--- config.mk ---
export PLATFORM = asap7
export DESIGN_NAME = alu_seq
export DESIGN_NICKNAME = d
export VERILOG_FILES = /design/src/rtl/alu_seq.sv
export SDC_FILE = /design/constraint.sdc
export NUM_CORES = 1
export LEC_CHECK = 0
export ABC_AREA = 0
export BUFFER_PORTS_ARGS = -buffer_cell BUFx2_ASAP7_75t_R
export CAP_MARGIN = 5
export CORE_ASPECT_RATIO = 0.6
export CORE_MARGIN = 0.5
export CORE_UTILIZATION = 30
export CORNER = BC
export CTS_CLUSTER_DIAMETER = 30
export CTS_CLUSTER_SIZE = 30
export DETAILED_ROUTE_END_ITERATION = 8
export PLACE_DENSITY = 0.48
export RECOVER_POWER = 25
export SLEW_MARGIN = 5
export SYNTH_ARGS = -nofsm -noshare
export SYNTH_HDL_FRONTEND = slang
export SYNTH_SLANG_ARGS = --single-unit
--- constraint.sdc ---
# times in ps, capacitances in fF
create_clock -name clk -period 1050 [get_ports clk]
set_input_delay 157.5 -clock clk [delete_from_list [all_inputs] [get_ports clk]]
set_output_delay 157.5 -clock clk [all_outputs]
set_load 1 [all_outputs]
--- src/rtl/alu_seq.sv ---
// rtl/alu_seq.sv - registered ALU with start/done handshake, status flags, shift-add multiplier and sticky halt
module alu_seq #(
    parameter int WIDTH = 8,
    parameter int IMM_W = 4
) (
    input  logic             clk,
    input  logic             rst_n,
    input  logic             start,
    input  logic [3:0]       op,
    input  logic [WIDTH-1:0] alu_in,
    input  logic [WIDTH-1:0] accum,
    output logic             busy,
    output logic             done,
    output logic [WIDTH-1:0] result,
    output logic             zero,
    output logic             neg,
    output logic             carry,
    output logic             ovf,
    output logic             halted
);

    localparam int MSB = WIDTH - 1;
    localparam int CW  = $clog2(WIDTH + 1);

    localparam logic [3:0] OP_NOP = 4'b0000;
    localparam logic [3:0] OP_LDO = 4'b0001;
    localparam logic [3:0] OP_LDA = 4'b0010;
    localparam logic [3:0] OP_STO = 4'b0011;
    localparam logic [3:0] OP_PRE = 4'b0100;
    localparam logic [3:0] OP_ADD = 4'b0101;
    localparam logic [3:0] OP_LDM = 4'b0110;
    localparam logic [3:0] OP_ADN = 4'b0111;
    localparam logic [3:0] OP_INC = 4'b1000;
    localparam logic [3:0] OP_DEC = 4'b1001;
    localparam logic [3:0] OP_JMP = 4'b1010;
    localparam logic [3:0] OP_CLR = 4'b1011;
    localparam logic [3:0] OP_SUB = 4'b1100;
    localparam logic [3:0] OP_MUL = 4'b1101;
    localparam logic [3:0] OP_AND = 4'b1110;
    localparam logic [3:0] OP_HLT = 4'b1111;

    typedef enum logic {S_IDLE, S_MUL} state_t;

    state_t             state;
    logic [2*WIDTH-1:0] mcand;
    logic [WIDTH-1:0]   mplier;
    logic [2*WIDTH-1:0] prod;
    logic [CW-1:0]      cnt;

    logic [WIDTH-1:0]   c_result;
    logic               c_carry;
    logic               c_ovf;
    logic [WIDTH-1:0]   addend;
    logic [WIDTH-1:0]   imm;
    logic [WIDTH:0]     sum_ext;
    logic               is_add;
    logic               is_sub;
    logic [2*WIDTH-1:0] prod_next;

    // Single-cycle datapath; add and subtract share one extended sum for carry/borrow.
    always_comb begin
        c_result = accum;
        c_carry  = 1'b0;
        c_ovf    = 1'b0;
        addend   = '0;
        is_add   = 1'b0;
        is_sub   = 1'b0;
        sum_ext  = '0;
        imm      = '0;
        imm[IMM_W-1:0] = alu_in[IMM_W-1:0];
        case (op)
            OP_NOP, OP_STO, OP_LDM, OP_HLT, OP_MUL: c_result = accum;
            OP_LDO, OP_LDA, OP_PRE, OP_JMP:         c_result = alu_in;
            OP_ADD: begin addend = alu_in;       is_add = 1'b1; end
            OP_ADN: begin addend = imm;          is_add = 1'b1; end
            OP_INC: begin addend = WIDTH'(1);    is_add = 1'b1; end
            OP_DEC: begin addend = WIDTH'(1);    is_sub = 1'b1; end
            OP_SUB: begin addend = alu_in;       is_sub = 1'b1; end
            OP_CLR: c_result = '0;
            OP_AND: c_result = accum & alu_in;
            default: c_result = accum;
        endcase
        if (is_add) begin
            sum_ext  = {1'b0, accum} + {1'b0, addend};
            c_result = sum_ext[WIDTH-1:0];
            c_carry  = sum_ext[WIDTH];
            c_ovf    = (accum[MSB] == addend[MSB]) && (c_result[MSB] != accum[MSB]);
        end else if (is_sub) begin
            sum_ext  = {1'b0, accum} - {1'b0, addend};
            c_result = sum_ext[WIDTH-1:0];
            c_carry  = sum_ext[WIDTH];
            c_ovf    = (accum[MSB] != addend[MSB]) && (c_result[MSB] != accum[MSB]);
        end
    end

    assign prod_next = prod + (mplier[0] ? mcand : '0);

    always_ff @(posedge clk or negedge rst_n) begin
        if (!rst_n) begin
            state  <= S_IDLE;
            mcand  <= '0;
            mplier <= '0;
            prod   <= '0;
            cnt    <= '0;
            busy   <= 1'b0;
            done   <= 1'b0;
            result <= '0;
            zero   <= 1'b0;
            neg    <= 1'b0;
            carry  <= 1'b0;
            ovf    <= 1'b0;
            halted <= 1'b0;
        end else begin
            done <= 1'b0;
            case (state)
                S_IDLE: begin
                    if (start && !halted) begin
                        if (op == OP_MUL) begin
                            mcand  <= {{WIDTH{1'b0}}, accum};
                            mplier <= alu_in;
                            prod   <= '0;
                            cnt    <= '0;
                            busy   <= 1'b1;
                            state  <= S_MUL;
                        end else begin
                            result <= c_result;
                            carry  <= c_carry;
                            ovf    <= c_ovf;
                            zero   <= (c_result == '0);
                            neg    <= c_result[MSB];
                            done   <= 1'b1;
                            if (op == OP_HLT) halted <= 1'b1;
                        end
                    end
                end
                S_MUL: begin
                    prod   <= prod_next;
                    mcand  <= mcand << 1;
                    mplier <= mplier >> 1;
                    cnt    <= cnt + 1'b1;
                    // Last iteration publishes the sum including this cycle's partial product.
                    if (cnt == CW'(WIDTH - 1)) begin
                        result <= prod_next[WIDTH-1:0];
                        carry  <= |prod_next[2*WIDTH-1:WIDTH];
                        ovf    <= 1'b0;
                        zero   <= (prod_next[WIDTH-1:0] == '0);
                        neg    <= prod_next[MSB];
                        done   <= 1'b1;
                        busy   <= 1'b0;
                        state  <= S_IDLE;
                    end
                end
                default: state <= S_IDLE;
            endcase
        end
    end

endmodule
==> results of run 1 <==
==> flip-flops by register name, summed over array words and instances (netlist names) <==
name and cells:
mcand 16, prod 16, mplier 8, result 8, cnt 4, busy 1
carry 1, done 1, halted 1, ovf 1, state 1, zero 1
==> how the worst max path moves through the flow <==
stage | endpoint | from | slack (ps) | depth (start not counted)
4_1_cts | carry | op[3] | 534 | 19
6_report | carry | op[3] | 523 | 19
5_1_grt | carry | op[3] | 514 | 19
2_1_floorplan | carry | op[2] | 538 | 19
3_5_place_dp | carry | op[3] | 485 | 19
3_3_place_gp | carry | op[3] | 489 | 19
==> kinds of logic after synthesis <==
kind of cell,synth area share
AOI/OAI and AO/OA,0.304
xor gates and xnor gates,0.0950
adders and majority gates,0.0383
buffers and inverters,0.0877
DFF,0.287
other,0.000561
and+or+nand+nor,0.188
==> critical path, cell delays in order <==
cell and delay (ps):
BUFx2 29, INVx1 35, AND2x2 30, OAI21x1 15, INVx1 22, MAJx2 29
OR2x2 18, OA21x2 14, FAx1 15, INVx1 17, OA211x2 26, AO21x1 15
AO32x1 31, OA21x2 21, OA21x2 16, AO32x1 23, AOI221x1 14, NOR2x1 10
AO22x1 23
==> routing by layer <==
metal	global-route usage	part of all wire
M2	0.222	0.49
M6	0	0
M4	0.0266	0.091
M3	0.125	0.41
M5	0.0103	0.011
M7	0	0
==> final cells by class <==
class	count	area share
clock buffer	12	0.0192
timing repair buffer	40	0.0351
sequential	59	0.265
inverter	71	0.0370
tap	92	0.0318
tie	59	0.0306
clock inverter	3	0.00259
multi-input combinational	423	0.578
==> cells in the final DEF, fill, tap and decap left out, types with 11 or more instances in the layout <==
cell type	instances
AND2x2	15
AND3x1	18
AO21x1	53
AO32x1	11
AOI21x1	11
BUFx2	37
DFFASRHQNx1	59
INVx1	70
MAJx2	15
NAND2x1	25
NOR2x1	27
OA211x2	15
OA21x2	28
OA222x2	16
OAI21x1	19
OAI22x1	16
OR2x2	31
OR3x1	19
TIEHIx1	59
XNOR2x2	39
==> where the power goes <==
part	internal [mW]	leakage (nW)	switching, mW
registers	0.141	6.88	0.0527
logic	0.240	37.6	0.214
clock network	0.0409	1.52	0.0330
total	0.422	46.0	0.299
==> metrics by stage <==
step,area [µm²],instances,power (mW),setup slack (ps)
2_1_floorplan,80.5,661,0.600,538
3_3_place_gp,82.4,744,0.646,489
3_5_place_dp,82.4,744,0.649,485
4_1_cts,84.3,759,0.723,534
5_1_grt,84.3,759,0.751,514
6_report,84.3,759,0.721,523
==> impl_metrics.tcl, run 1 <==
set metrics [dict create \
    clock_path_buffers 2 \
    crit_path_start_kind "input pin" \
    dieArea_um2 294 \
    leakage_nw 46.0 \
    vias 6001 \
    finClkSkew_ps 3.29 \
    ant_nets 0 \
    rsz0062_at_grt "false" \
    ys_warn_count 1 \
    multi_input_area_um2 48.7 \
    utilization 0.327 \
    slew_violations 0 \
    ys_top_cells_by_area "DFFASRHQNx1 (29%), XNOR2x2 (8.0%), AO21x1 (5.9%), BUFx2 (4.2%), INVx1 (3.9%)" \
    synth_cells 603 \
    max_cap_violations 0 \
    max_slew.worst_pin.slew_ps 228 \
    power_density_nw_per_um2 8560 \
    whs_ps 39.2 \
    post_cts_resized 0 \
    netlist_area_um2 78.0 \
    drt_iter0_drc 143 \
    final_hold_viol_count 0 \
    pin_count 38 \
    m3_length_um 774 \
    status "finished clean" \
    reg2reg_to "carry" \
    hold_start "mplier[7]" \
    die_y_um 13.5 \
    dr.pass1.iters 4 \
    io_buffers 37 \
    insertion_delay_ps 47 \
    synth_cell_types 44 \
    postSynthAreaPerCell_um2 0.129 \
    post_drt_wl_per_cell_um 2.48 \
    grt.total_usage 0.0783 \
    vias_per_cell 7.91 \
    drcViolationCount 0 \
    grt_pass1_vias 5130 \
    initial_core_util 0.303 \
    synth_top_area_cell "DFFASRHQNx1" \
    hold_end "mplier[7]" \
    wl_m2_um 920 \
    diodes 0 \
    fmax_ghz 1.90 \
    core.rowCount 46 \
    nets 691 \
    layout_min_cycle_time_ps 527 \
    crit_required_ps 1092 \
    yosysMostFrequentCell "INVx1" \
    rr_startpoint "mplier[0]" \
    numCtsBuffers 9 \
    reg2reg_depth 15 \
    yosys.area.top_type_share 0.287 \
    min_path_cells 1 \
    area_growth_pct 8.08 \
    core_um2 258 \
    clk_root_buffer_cell "BUFx4" \
    hpwl_mm 1.43 \
    cts.sinks 59 \
    tritoncts "built" \
    grt_max_degree 60 \
    grt_pass1_wl_mm 2.86 \
    holdBufCountCts 0 \
    setup_tns_ps 0 \
    synthTopCellsByCount "INVx1 (70), DFFASRHQNx1 (59), AO21x1 (53)" \
    fin_crit_sh 0.502 \
    cp_data_arrival_time_ps 569 \
    regArea_um2 22.4 \
    hp-class "reg -> reg" \
    postCtsSetupRepairBufs 0 \
    synth_seq_cells 59 \
    grt_remaining_overflow 0 \
    die_x_um 21.8 \
    layout-drive-gt1-share 0.342 \
    wl_mm 1.89 \
    crit_fanout 20 \
    clk_pin_slew_worst_paths_ps 16 \
    slew_headroom 0.289 \
    path_class "in -> reg" \
    ys_seq_area_frac 0.287 \
    async_reset_ff_frac 1.00 \
    regToRegSetupSlack_ps 635 \
    endpoint_kind "flip-flop" \
    htreeDepth 3 \
    ir_drop_uv 2380 \
    gp_routability_congestion 0.565 \
    fillCellCount 1236 \
    setup_viol 0 \
    wl_m4_um 171 \
    yosys_most_used_dff "DFFASRHQNx1" \
]
(Power assumes the default switching activity.)
==> inputs of run 2 (changes only) <==
==> constraint.sdc (replaced) <==
# times in ps, capacitances in fF
create_clock -name clk -period 490 [get_ports clk]
set_input_delay 73.5 -clock clk [delete_from_list [all_inputs] [get_ports clk]]
set_output_delay 73.5 -clock clk [all_outputs]
set_load 1 [all_outputs]
==> impl_metrics.tcl, run 2 (synthesis gave the netlist of run 1 again) <==
set metrics [dict create \
    post_drt_wl_per_cell_um 2.52 \
    path_cells "BUFx2 -> XOR2x1 -> AND5x2 -> OAI21x1 -> INVx1 -> MAJx2 -> OR2x2 -> OA21x2 -> FAx1 -> INVx1 -> OA211x2 -> AO21x1 -> AO32x1 -> OA21x2 -> OA21x2 -> AO32x1 -> AOI221x1 -> NOR2x1 -> AO22x1" \
    crit_buf_inv 3 \
    postPlaceCellArea_um2 83.0 \
    clk_pin_slew_worst_paths_ps 16 \
    drcViolationCount 0 \
    dr.pass1.iters 4 \
    post_cts_resized 0 \
    hp-class "reg -> reg" \
    wl_mm 1.93 \
    crit_fanout 14 \
    setup_tns_ps 0 \
    status "finished clean" \
    endpoint_kind "flip-flop" \
    finalInstanceArea_um2 85.1 \
    fmax_ghz 2.34 \
    critical-path-max-stage-delay_ps 31 \
    insertion_delay_ps 48 \
    grt_pass1_vias 5246 \
    max_slew.worst_pin.slew_ps 239 \
    worst_path_max_delay_cell "AND5x2" \
    combPwrFrac 0.625 \
    p_int_mw 0.918 \
    slew_violations 0 \
    power_frac_clock 0.109 \
    fillCellCount 1255 \
    core.rowCount 46 \
    max_cap_violations 0 \
    io_buffers 37 \
    p_sw_frac 0.412 \
    area_growth_pct 9.07 \
    nets 697 \
    vias 6177 \
    power_density_nw_per_um2 18400 \
    die_x_um 21.8 \
    m3_length_um 798 \
    cts.sinks 59 \
    leakage_nw 46.6 \
    regArea_um2 22.4 \
    layout-drive-gt1-share 0.349 \
    grt.total_usage 0.0800 \
    holdBufCountCts 0 \
    core_um2 258 \
    diodes 0 \
    layout_min_cycle_time_ps 428 \
    dieArea_um2 294 \
    mostFrequentLayoutCells "INVx1 (70), DFFASRHQNx1 (59), TIEHIx1 (59), AO21x1 (53), XNOR2x2 (39)" \
    crit_path_start_kind "input pin" \
    grt_remaining_overflow 0 \
    p_switching_mw 0.644 \
    rsz0062_at_grt "false" \
    top_regs "mcand (16), prod (16)" \
    pin_count 38 \
    ant_nets 0 \
    clk_root_buffer_cell "BUFx4" \
    crit_family "compound AO/OA/AOI/OAI gates" \
    fin_crit_sh 0.874 \
    pwr-share-seq 0.267 \
    grt_max_degree 60 \
    path_class "in -> reg" \
    setup_ws_ps 61.8 \
    postCtsSetupRepairBufs 0 \
    htreeDepth 3 \
    slew_headroom 0.254 \
    final_hold_viol_count 0 \
    die_y_um 13.5 \
    numCtsBuffers 9 \
    drt_iter0_drc 200 \
    vias_per_cell 8.06 \
    final_common_cell "INVx1" \
    setup_viol 0 \
    wl_m2_um 924 \
    crit_required_ps 531 \
    crit_top_cell "OA21x2" \
    wl_m4_um 192 \
    gp_routability_congestion 0.565 \
    hpwl_mm 1.47 \
    post-place-ws_ps 18.7 \
    initial_core_util 0.303 \
    grt_pass1_wl_mm 2.91 \
    p_total_mw 1.56 \
    ir_drop_uv 6060 \
    tritoncts "built" \
    multi_input_area_um2 48.7 \
    cp_data_arrival_time_ps 469 \
    clock_path_buffers 2 \
    finClkSkew_ps 3.72 \
]
[run 2: cell types whose count changed in the layout (fill, tap and decap cells not counted)]
cell,previous run,this run
BUFx6f,0,1
BUFx8,0,1
BUFx2,37,38
INVx4,0,1
INVx3,3,1
BUFx3,3,8
[run 2: metal layers]
layer,vias up,share of wire,GRT usage
M4,32,0.099,0.0250
M6,0,0,0
M1,2203,-,-
M3,399,0.41,0.130
M2,3543,0.48,0.228
M7,-,0,0
M5,0,0.0088,0.00920
[run 2: power by group through the flow]
stage / logic [mW] / clock network (mW) / registers, mW
after global routing: 1.02 / 0.177 / 0.425
after CTS: 0.978 / 0.172 / 0.417
after detailed placement: 0.974 / 0 / 0.423
after floorplan: 0.918 / 0 / 0.368
final: 0.976 / 0.170 / 0.416
after global placement: 0.970 / 0 / 0.420
[run 2: metrics by stage]
stage,cells,hold slack (ps),utilization
2_1_floorplan,661,37.2,-
3_3_place_gp,750,38.4,0.322
3_5_place_dp,750,38.5,0.322
4_1_cts,766,38.7,0.330
5_1_grt,766,41.1,0.330
6_report,766,38.7,0.330
[run 2: worst register-to-register path: stages (launching register included)]
cell,delay (ps)
DFFASRHQNx1,51
OR3x1,30
FAx1,18
INVx1,21
FAx1,28
INVx1,19
OR4x1,29
OA21x2,15
AO32x1,28
AO21x1,23
OA22x2,23
XNOR2x2,22
OR5x1,31
OR3x1,23
AO22x1,19
[run 2: final timing paths]
check / cells past startpoint / endpoint / slack (ps) / startpoint
setup / recovery: 19 / carry / 62 / op[0]
hold reg to reg: 1 / busy / 39 / busy
max in group asynchronous: 1 / cnt[0] / 371 / rst_n
hold / removal: 1 / busy / 39 / busy
setup reg to reg: 14 / carry / 106 / mcand[0]
min in group asynchronous: 1 / prod[8] / 61 / rst_n
[run 2: area by class of cell]
class                   instances  area share
clock inverters                 2     0.00189
well taps                      92      0.0315
clock buffers                  14      0.0219
tie cells                      59      0.0303
flip-flops and latches         59       0.263
inverters                      71      0.0367
multi-input cells             423       0.573
repair buffers                 46      0.0417
